==> config.mk <==
export PLATFORM = ihp-sg13g2
export DESIGN_NAME = datapath_gen_flat
export DESIGN_NICKNAME = d
export VERILOG_FILES = /design/src/rtl/datapath_gen_if.sv /design/src/rtl/datapath_gen.sv /design/src/flat_wrapper.sv
export SDC_FILE = /design/constraint.sdc
export NUM_CORES = 2
export LEC_CHECK = 0
export BUFFER_PORTS_ARGS = -buffer_cell sg13g2_buf_1
export CAP_MARGIN = 10
export CORE_MARGIN = 25
export CORE_UTILIZATION = 40
export DETAILED_ROUTE_END_ITERATION = 10
export PLACE_DENSITY = 0.63
export SYNTH_ARGS = -nofsm -noshare
export SYNTH_HDL_FRONTEND = slang
export SYNTH_SLANG_ARGS = --single-unit
==> constraint.sdc <==
create_clock -name Clk -period 3.73 [get_ports Clk]
set_input_delay 0.5595 -clock Clk [delete_from_list [all_inputs] [get_ports Clk]]
set_output_delay 0.5595 -clock Clk [all_outputs]
set_load 0.03 [all_outputs]
==> src/rtl/datapath_gen_if.sv <==
// Command/result bundle between the controller FSM and datapath_gen.
// Latency: none (wires only).
// Backpressure: Start is honoured only while the datapath is idle; Busy/Done report progress.
interface datapath_gen_if #(
    parameter int DATA_W     = 16,
    parameter int RF_DEPTH   = 16,
    parameter int DMEM_DEPTH = 256
);
    localparam int RF_AW = $clog2(RF_DEPTH);
    localparam int DM_AW = $clog2(DMEM_DEPTH);

    logic              Start;
    logic [1:0]        Op;
    logic [2:0]        ALUSelect;
    logic [DM_AW-1:0]  DAddr;
    logic [RF_AW-1:0]  WriteAddr;
    logic [RF_AW-1:0]  ReadAddrA;
    logic [RF_AW-1:0]  ReadAddrB;
    logic              Busy;
    logic              Done;
    logic [DATA_W-1:0] ALUinA;
    logic [DATA_W-1:0] ALUinB;
    logic [DATA_W-1:0] ALUout;
    logic              Zero;
    logic              Carry;
    logic              Overflow;

    modport master (
        output Start, Op, ALUSelect, DAddr, WriteAddr, ReadAddrA, ReadAddrB,
        input  Busy, Done, ALUinA, ALUinB, ALUout, Zero, Carry, Overflow
    );

    modport slave (
        input  Start, Op, ALUSelect, DAddr, WriteAddr, ReadAddrA, ReadAddrB,
        output Busy, Done, ALUinA, ALUinB, ALUout, Zero, Carry, Overflow
    );
endinterface

==> src/rtl/datapath_gen.sv <==
// Multi-cycle datapath: register file, data memory and ALU sequenced by IDLE/EXEC/MEMRD/DONE.
// Latency: ALU/STORE/NOP finish 2 edges after accept, LOAD 3 (Done is a 1-cycle pulse).
// Backpressure: one command at a time; Start is ignored unless idle. Flags need DATAPATH_GEN_FLAGS_EN.
module datapath_gen #(
    parameter int DATA_W     = 16,
    parameter int RF_DEPTH   = 16,
    parameter int DMEM_DEPTH = 256
) (
    input  logic            Clk,
    input  logic            Reset,
    datapath_gen_if.slave   bus
);
    localparam int RF_AW = $clog2(RF_DEPTH);
    localparam int DM_AW = $clog2(DMEM_DEPTH);

    localparam logic [1:0] OP_LOAD  = 2'd0;
    localparam logic [1:0] OP_STORE = 2'd1;
    localparam logic [1:0] OP_ALU   = 2'd2;

    typedef enum logic [1:0] {
        S_IDLE  = 2'd0,
        S_EXEC  = 2'd1,
        S_MEMRD = 2'd2,
        S_DONE  = 2'd3
    } state_t;

    state_t              state_q, state_d;
    logic [1:0]          op_q, op_d;
    logic [2:0]          sel_q, sel_d;
    logic [DM_AW-1:0]    daddr_q, daddr_d;
    logic [RF_AW-1:0]    waddr_q, waddr_d;
    logic [RF_AW-1:0]    raddr_a_q, raddr_a_d;
    logic [RF_AW-1:0]    raddr_b_q, raddr_b_d;
    logic [DATA_W-1:0]   alu_in_a_q, alu_in_a_d;
    logic [DATA_W-1:0]   alu_in_b_q, alu_in_b_d;
    logic [DATA_W-1:0]   alu_out_q, alu_out_d;
    logic [DATA_W-1:0]   rf_q [RF_DEPTH];
    logic [DATA_W-1:0]   rf_d [RF_DEPTH];
    logic [DATA_W-1:0]   dmem [DMEM_DEPTH];
    logic [DATA_W-1:0]   dmem_rd_q;

    logic [DATA_W-1:0]   rf_a, rf_b, alu_res, rf_wdat;
    logic                rf_we, dmem_we, flags_we;

    // Combinational register-file reads for the latched source addresses.
    assign rf_a = rf_q[raddr_a_q];
    assign rf_b = rf_q[raddr_b_q];

    // ALU on live RF operands; wraps modulo 2^DATA_W.
    always_comb begin
        alu_res = '0;
        case (sel_q)
            3'd0:    alu_res = rf_a;
            3'd1:    alu_res = rf_a + rf_b;
            3'd2:    alu_res = rf_a - rf_b;
            3'd3:    alu_res = rf_a & rf_b;
            3'd4:    alu_res = rf_a | rf_b;
            3'd5:    alu_res = rf_a ^ rf_b;
            3'd6:    alu_res = ~rf_a;
            default: alu_res = '0;
        endcase
    end

    // Sequencer: command capture, operand/result latching and write enables.
    always_comb begin
        state_d    = state_q;
        op_d       = op_q;
        sel_d      = sel_q;
        daddr_d    = daddr_q;
        waddr_d    = waddr_q;
        raddr_a_d  = raddr_a_q;
        raddr_b_d  = raddr_b_q;
        alu_in_a_d = alu_in_a_q;
        alu_in_b_d = alu_in_b_q;
        alu_out_d  = alu_out_q;
        rf_we      = 1'b0;
        rf_wdat    = alu_res;
        dmem_we    = 1'b0;
        flags_we   = 1'b0;
        case (state_q)
            S_IDLE: begin
                if (bus.Start) begin
                    op_d      = bus.Op;
                    sel_d     = bus.ALUSelect;
                    daddr_d   = bus.DAddr;
                    waddr_d   = bus.WriteAddr;
                    raddr_a_d = bus.ReadAddrA;
                    raddr_b_d = bus.ReadAddrB;
                    state_d   = S_EXEC;
                end
            end
            S_EXEC: begin
                alu_in_a_d = rf_a;
                alu_in_b_d = rf_b;
                case (op_q)
                    OP_ALU: begin
                        alu_out_d = alu_res;
                        rf_we     = 1'b1;
                        flags_we  = 1'b1;
                        state_d   = S_DONE;
                    end
                    OP_STORE: begin
                        dmem_we = 1'b1;
                        state_d = S_DONE;
                    end
                    OP_LOAD: state_d = S_MEMRD;
                    default: state_d = S_DONE;
                endcase
            end
            S_MEMRD: begin
                rf_we   = 1'b1;
                rf_wdat = dmem_rd_q;
                state_d = S_DONE;
            end
            default: state_d = S_IDLE;
        endcase
    end

    // Next register-file image: single write port.
    always_comb begin
        rf_d = rf_q;
        if (rf_we) begin
            rf_d[waddr_q] = rf_wdat;
        end
    end

    // Control, operand and register-file state; reset clears the RF and aborts any write.
    always_ff @(posedge Clk) begin
        if (Reset) begin
            state_q    <= S_IDLE;
            op_q       <= '0;
            sel_q      <= '0;
            daddr_q    <= '0;
            waddr_q    <= '0;
            raddr_a_q  <= '0;
            raddr_b_q  <= '0;
            alu_in_a_q <= '0;
            alu_in_b_q <= '0;
            alu_out_q  <= '0;
            rf_q       <= '{default: '0};
        end else begin
            state_q    <= state_d;
            op_q       <= op_d;
            sel_q      <= sel_d;
            daddr_q    <= daddr_d;
            waddr_q    <= waddr_d;
            raddr_a_q  <= raddr_a_d;
            raddr_b_q  <= raddr_b_d;
            alu_in_a_q <= alu_in_a_d;
            alu_in_b_q <= alu_in_b_d;
            alu_out_q  <= alu_out_d;
            rf_q       <= rf_d;
        end
    end

    // Data memory: synchronous read every cycle, so the word is ready in MEMRD; contents survive reset.
    always_ff @(posedge Clk) begin
        if (!Reset && dmem_we) begin
            dmem[daddr_q] <= rf_a;
        end
        dmem_rd_q <= dmem[daddr_q];
    end

`ifdef DATAPATH_GEN_FLAGS_EN
    logic zero_q, zero_d, carry_q, carry_d, ovf_q, ovf_d;

    // Status flags derived from the ALU result; only ADD/SUB produce carry and overflow.
    always_comb begin
        zero_d  = zero_q;
        carry_d = carry_q;
        ovf_d   = ovf_q;
        if (flags_we) begin
            zero_d  = (alu_res == '0);
            carry_d = 1'b0;
            ovf_d   = 1'b0;
            if (sel_q == 3'd1) begin
                // Unsigned wrap of a sum shows up as a result smaller than an operand.
                carry_d = (alu_res < rf_a);
                ovf_d   = (rf_a[DATA_W-1] == rf_b[DATA_W-1]) &&
                          (alu_res[DATA_W-1] != rf_a[DATA_W-1]);
            end else if (sel_q == 3'd2) begin
                carry_d = (rf_a < rf_b);
                ovf_d   = (rf_a[DATA_W-1] != rf_b[DATA_W-1]) &&
                          (alu_res[DATA_W-1] != rf_a[DATA_W-1]);
            end
        end
    end

    // Flag registers.
    always_ff @(posedge Clk) begin
        if (Reset) begin
            zero_q  <= 1'b0;
            carry_q <= 1'b0;
            ovf_q   <= 1'b0;
        end else begin
            zero_q  <= zero_d;
            carry_q <= carry_d;
            ovf_q   <= ovf_d;
        end
    end

    assign bus.Zero     = zero_q;
    assign bus.Carry    = carry_q;
    assign bus.Overflow = ovf_q;
`else
    assign bus.Zero     = 1'b0;
    assign bus.Carry    = 1'b0;
    assign bus.Overflow = 1'b0;

    logic unused_flags;
    assign unused_flags = flags_we;
`endif

    assign bus.Busy   = (state_q == S_EXEC) || (state_q == S_MEMRD);
    assign bus.Done   = (state_q == S_DONE);
    assign bus.ALUinA = alu_in_a_q;
    assign bus.ALUinB = alu_in_b_q;
    assign bus.ALUout = alu_out_q;

endmodule

==> src/flat_wrapper.sv <==
// flat-port wrapper written by rule: the top's interface ports become plain ports
module datapath_gen_flat 
#(
    parameter int DATA_W     = 16,
    parameter int RF_DEPTH   = 16,
    parameter int DMEM_DEPTH = 256
)
  (Clk, Reset, bus_Start, bus_Op, bus_ALUSelect, bus_DAddr, bus_WriteAddr, bus_ReadAddrA, bus_ReadAddrB, bus_Busy, bus_Done, bus_ALUinA, bus_ALUinB, bus_ALUout, bus_Zero, bus_Carry, bus_Overflow);
  datapath_gen_if #(.DATA_W(DATA_W), .RF_DEPTH(RF_DEPTH), .DMEM_DEPTH(DMEM_DEPTH)) bus_i ();
  input  logic Clk;
  input  logic Reset;
  input wire logic [$bits(bus_i.Start)-1:0] bus_Start;
  input wire logic [$bits(bus_i.Op)-1:0] bus_Op;
  input wire logic [$bits(bus_i.ALUSelect)-1:0] bus_ALUSelect;
  input wire logic [$bits(bus_i.DAddr)-1:0] bus_DAddr;
  input wire logic [$bits(bus_i.WriteAddr)-1:0] bus_WriteAddr;
  input wire logic [$bits(bus_i.ReadAddrA)-1:0] bus_ReadAddrA;
  input wire logic [$bits(bus_i.ReadAddrB)-1:0] bus_ReadAddrB;
  output wire logic [$bits(bus_i.Busy)-1:0] bus_Busy;
  output wire logic [$bits(bus_i.Done)-1:0] bus_Done;
  output wire logic [$bits(bus_i.ALUinA)-1:0] bus_ALUinA;
  output wire logic [$bits(bus_i.ALUinB)-1:0] bus_ALUinB;
  output wire logic [$bits(bus_i.ALUout)-1:0] bus_ALUout;
  output wire logic [$bits(bus_i.Zero)-1:0] bus_Zero;
  output wire logic [$bits(bus_i.Carry)-1:0] bus_Carry;
  output wire logic [$bits(bus_i.Overflow)-1:0] bus_Overflow;
  assign bus_i.Start = bus_Start;
  assign bus_i.Op = bus_Op;
  assign bus_i.ALUSelect = bus_ALUSelect;
  assign bus_i.DAddr = bus_DAddr;
  assign bus_i.WriteAddr = bus_WriteAddr;
  assign bus_i.ReadAddrA = bus_ReadAddrA;
  assign bus_i.ReadAddrB = bus_ReadAddrB;
  assign bus_Busy = bus_i.Busy;
  assign bus_Done = bus_i.Done;
  assign bus_ALUinA = bus_i.ALUinA;
  assign bus_ALUinB = bus_i.ALUinB;
  assign bus_ALUout = bus_i.ALUout;
  assign bus_Zero = bus_i.Zero;
  assign bus_Carry = bus_i.Carry;
  assign bus_Overflow = bus_i.Overflow;
  datapath_gen #(.DATA_W(DATA_W), .RF_DEPTH(RF_DEPTH), .DMEM_DEPTH(DMEM_DEPTH)) u_core (.Clk(Clk), .Reset(Reset), .bus(bus_i));
endmodule
* Word-level counts from Yosys, hierarchy flattened *
Memories as Yosys holds them, arrays and structs flattened. A register that Yosys moved wholly into a read port is not among the register bits.
Index checks and enable logic that the tools add are counted.

operators by class
  bitwise logic cells = 7
  add/sub/neg operators = 2
  reductions and logical operators = 9
  equality and inequality tests = 12
  multiplexer cells = 20
  $lt $le $gt $ge = 4

operators by type and width
  kind                count
  $bwmux 256          1
  $bmux 16 s4         2
  $pmux 16 s7         1
  $mux 16             6
  $demux 16 s4        1
  $add 16x16->16      1
  $and 16x16->16      1
  $not 16->16         1
  $or 16x16->16       1
  $sub 16x16->16      1
  $xor 16x16->16      1
  $ge 5x5->1 const B  3
  $not 4->5           3
  $eq 3x3->1 const B  3
  $eq 2x2->1 const B  3
  $eq 3x2->1 const B  2
  $mux 1              6
  $pmux 2 s3          1
  $lt 5x1->1 const B  1
  $eq 2x1->1 const B  2
  $logic_not 2->1     2
  $reduce_and 2->1    2
  $eq 3x1->1 const B  1
  $logic_not 3->1     1
  other kinds (6)     7

word-level totals
  input port bits = 28
  memories = 1
  RAM bits = 4096
  word-level logic and storage cells = 81
  output and inout port bits = 53
  flip-flop bits (word level) = 331

memories
  memory       words  width  rd ports  clocked after memory_dff  write ports  RTL line            text
  u_core.dmem  256    16     1         1                         1            datapath_gen.sv:39  logic [DATA_W-1:0] dmem [DMEM_DEPTH];

* Longest topological paths before layout *
  depth in word-level cells = 8
  depth in mapped cells = 25
  depth with buffers taken out = 14

* Worst setup path before layout *
Ideal clock, no wire load.

  path type = reg2reg
  from = reg u_core.raddr_b_q[1]
  to = reg u_core.rf_q[104] (netlist name)
  arrival = 2877 ps
  required time = 3606 ps
  buffers on the path = 7
  slack = 729 ps
  setup time = 124 ps
  clock period less this slack = 3001 ps
  stages on the path, launching flop included = 22
  path through = dfrbpq_1 > buf_16 > buf_16 > mux4_1 > mux4_1 > buf_4 > or2_1 > buf_1 > nor2_2 > mux2_1 > nor4_2 > a21oi_1 > nor4_2 > mux2_1 > a21o_1 > buf_2 > and4_1 > or4_1 > or4_1 > buf_4 > buf_8 > a21oi_1

on the way
  longest elaborated chain between the ends = 8
  elaborated cells on any way between the ends = 12
  classes of those cells = add/sub: 2; mux: 6; bitwise: 4

ends and longest elaborated chain
  item                                          RTL line             text
  start: declaration                            datapath_gen.sv:33   logic [RF_AW-1:0] raddr_b_q, raddr_b_d;
  start signal: assignment                      datapath_gen.sv:148  raddr_b_q <= raddr_b_d;
  $not 4->5 (not written as such) *             datapath_gen.sv:47   assign rf_b = rf_q[raddr_b_q];
  $bmux 16 s4 *                                 datapath_gen.sv:47
  $mux 16 (not written as such) * (2 in a row)  datapath_gen.sv:47
  $sub 16x16->16 (tied with other cells)        datapath_gen.sv:55   3'd2: alu_res = rf_a - rf_b;
  $pmux 16 s7 *                                 datapath_gen.sv:52   case (sel_q)
  $mux 16 *                                     datapath_gen.sv:80   case (state_q)
  $bwmux 256 *                                  datapath_gen.sv:123  rf_d[waddr_q] = rf_wdat;
  end signal: assignment                        datapath_gen.sv:152  rf_q <= rf_d;
  end: declaration                              datapath_gen.sv:37   logic [DATA_W-1:0] rf_q [RF_DEPTH];

Every way passes the cells marked *; elsewhere a longest branch is shown, timed or not. The select of a mux whose other input is x is not followed.
A chain may end at the register's enable or synchronous reset.

* Worst setup path after layout *
  from = reg u_core.raddr_a_q[0]
  to = reg u_core.rf_q[238] (netlist name)

on the way
  longest elaborated chain between the ends = 8
  elaborated cells on any way between the ends = 13
  classes of those cells = add/sub: 2; mux: 6; bitwise: 5

ends and longest elaborated chain
  item                                          RTL line             text
  start: declaration                            datapath_gen.sv:32   logic [RF_AW-1:0] raddr_a_q, raddr_a_d;
  start signal: assignment                      datapath_gen.sv:147  raddr_a_q <= raddr_a_d;
  $not 4->5 (not written as such) *             datapath_gen.sv:46   assign rf_a = rf_q[raddr_a_q];
  $bmux 16 s4 *                                 datapath_gen.sv:46
  $mux 16 (not written as such) * (2 in a row)  datapath_gen.sv:46
  $sub 16x16->16 (tied with other cells)        datapath_gen.sv:55
  $pmux 16 s7 *                                 datapath_gen.sv:52
  $mux 16 *                                     datapath_gen.sv:80
  $bwmux 256 *                                  datapath_gen.sv:123

Marks and branches as above.

==> run summary <==
Status = finished with violations
Failing checks = max-fanout violations
Hold Crit Start = bus_ReadAddrA[0]
Clock buffer depth = 5
Gate count of the mapped netlist = 18,463
Synth top area cells = dfrbpq_1, mux4_1, o21ai_1, nand2_1, buf_1
R2R Path Start = u_core.raddr_a_q[0]
Vias per cell = 6.28
Ys Warns = 1
Number of CTS-inserted buffers = 753
Post-synth top cells = nand2_1, dfrbpq_1, o21ai_1
Post-Route WL = 871,000 um
Hold WC Path Type = input port to flip-flop
Largest family of logic cells by synthesized area = multiplexers
Clock slew at reported path FFs = 20 ps
GRT Overall Usage = 10.4%
Pre-CTS setup slack = 13.1 ps
RePlAce Congestion = 0.519
FP Rows = 255
Placed Instances = 23,806
Final period util = 97.7%
R2R depth = 13
Metal4 GRT Util = 0.708%
Hold EP = u_core.raddr_a_q[0]
Metal3 Track Usage GR = 17.1%
Layout Nets = 24,641
Die Ht = 1020 um
First-pass GRT wire length = 1,250,000 um
Die width = 1020 um
# IOs = 81
DR vias = 154,926
Max-cap viol count = 0
Leakage = 32,700 nW
Skew-Pair Late Insertion Delay = 600 ps
Metal2 Usage GRT = 24.5%
Port bufs = 77
CTS H-tree depth = 7
Fin. Hold Viols = 0
Slew of the pin with the lowest slew margin = 991 ps
Final antenna-violating net count = 0
Core Region = 0.933 sq mm
Post-synthesis average cell area = 20.3 sq um
Fin cells = 24,676
Top cell type's share of synthesized area = 57.9%
Vias in the first global route = 152,910
Final Util = 48.7%
Setup TNS = 0 ps
Post-synthesis mux area share = 14.8%
Worst Path Required = 4180 ps
Setup Crit Path Kind = flip-flop to flip-flop
DP Wirelength = 671,000 um
Pins over their fanout limit = 7
Worst hold path cell count = 3
Antenna violations before repair = 25
Register area share after synthesis = 57.9%
Critical-path maximum fanout = 7
Most area-hungry cell type in the Yosys netlist = dfrbpq_1
CTS root buf = buf_16
FMAX = 274 MHz
Synthesized area = 0.376 sq mm
IR drop worst, VDD = 19.4 mV
Hold WS = 272 ps
Total power = 118 mW
CP startpoint kind = flip-flop
Most common cell in the synthesized netlist = nand2_1
Setup violators final = 0
Remaining global-route overflow = 0
Arrival @ worst endpoint = 4100 ps
Critical path endpoint category = flip-flop
Die area = 1.04 sq mm
Largest net degree at the start of global routing = 17
Xor/xnor share of the synthesized area = 0.139%
Slack of the critical path = 85.4 ps
Post-route cell area = 0.454 sq mm
Relative slew margins = 60.5%
First drt pass iteration count = 5
#FFs+latches synth = 4,443
Final Skew = 25.0 ps
Starting Density = 40.2%
R2R Setup Slk = 90 ps
DR WL/cell = 35.3 um
Yosys cell types = 38
Area growth syn-to-layout = 20.9%
Tap cell count = 0
GR peak layer = Metal2
TritonCTS clock tree = done
Top_reg_cell synth = dfrbpq_1
Pwr dens = 259 mW/mm^2
Simple logic cell fraction of the synthesized area = 10.9%
Share of layout cells above drive strength 1 = 6.47%
CTS Sinks = 4,443
Compound-Gate Fraction of Synth Area = 11.6%
R2R Path End = u_core.rf_q[238]
Initial DRC Count = 9,634
Crit path time final = 3640 ps
Max-slew violation count = 0
Drt drc = 0
Placed instance area = 0.417 sq mm
==> worst max-delay path by stage <==
stage                   startpoint               end  slack [ps]  cells past startpoint
2_1_floorplan  u_core.raddr_b_q[1]  u_core.rf_q[104]         730                     21
3_3_place_gp   u_core.raddr_b_q[0]  u_core.rf_q[206]         -10                     18
3_5_place_dp   u_core.raddr_b_q[0]  u_core.rf_q[254]          10                     19
4_1_cts        u_core.raddr_b_q[1]  u_core.rf_q[238]           5                     19
5_1_grt        u_core.raddr_a_q[0]  u_core.rf_q[238]         -70                     13
6_report       u_core.raddr_a_q[0]  u_core.rf_q[238]          90                     13
==> layout by cell type, fill, tap and decap left out, types with 91 or more instances in the layout <==
cell      netlist  final
dfrbpq_1     4443   4441
buf_4          30    236
tiehi           1   4443
a22oi_1       152    152
o21ai_1      4360   4360
a21oi_1       212    211
buf_2          68    462
buf_1        2144   2424
mux4_1       1437   1437
buf_16          5    798
nor3_1         93     91
nand2_1      4666   4665
nor2_1        272    272
nand3_1       101    101
==> critical path: stages (launching register included) <==
cell and delay (ps):
dfrbpq_1 280, buf_1 250, buf_1 290, mux4_1 320, mux2_1 130, o21ai_1 750
nor2_1 330, a21oi_1 160, a22oi_1 100, or3_2 200, a221oi_1 310, buf_8 180
buf_2 120, o21ai_1 80
==> cell families (layout without fill, tap and decap cells) <==
logic type	after synthesis	count (layout)
muxes	1475	1475
xor gates and xnor gates	36	36
DFF	4443	4443
other	2	4465
and+or+nand+nor	5448	5448
AOI/OAI and AO/OA	4756	4756
buffers and inverters	2303	4053
==> where the power goes <==
part	switching (mW)	internal, mW
Clock	15.2	31.1
Combinational	3.43	3.03
Sequential	0.0645	64.7
==> area by class of cell <==
type,count,area [sq um]
diodes,19,103
clock buffers,797,36200
clock inverters,2,16.3
fillers,51120,479000
inverters,39,214
multi-input cells,11715,141000
flip-flops and latches,4443,218000
tie cells,4446,32300
repair buffers,3215,27300
==> flip-flops by register name, summed over array words and instances, names as in the netlist <==
register,count
u_core.bus.ALUinA,16
u_core.bus.ALUinB,16
u_core.bus.ALUout,16
u_core.daddr_q,8
u_core.dmem,4096
u_core.dmem_rd_q,16
u_core.op_q,2
u_core.raddr_a_q,4
u_core.raddr_b_q,4
u_core.rf_q,256
u_core.sel_q,3
u_core.state_q,2
u_core.waddr_q,4
==> routing by layer <==
metal,routed length [um],share of wire [%]
Metal4,44300,5.1
Metal5,4490,0.52
Metal2,436000,50
Metal3,386000,44
==> what timing repair did <==
| item | CTS | global route |
|---|---|---|
| resized for setup | 1 | 19 |
| cloned | 0 | 0 |
| endpoints found under the hold margin | 20 | 0 |
| pin swaps | 2 | 18 |
| setup endpoints to repair | 6 | 154 |
| hold buffers | 20 | 0 |
| setup buffers | 0 | 32 |
No activity file was read; power rests on OpenSTA's default activity.
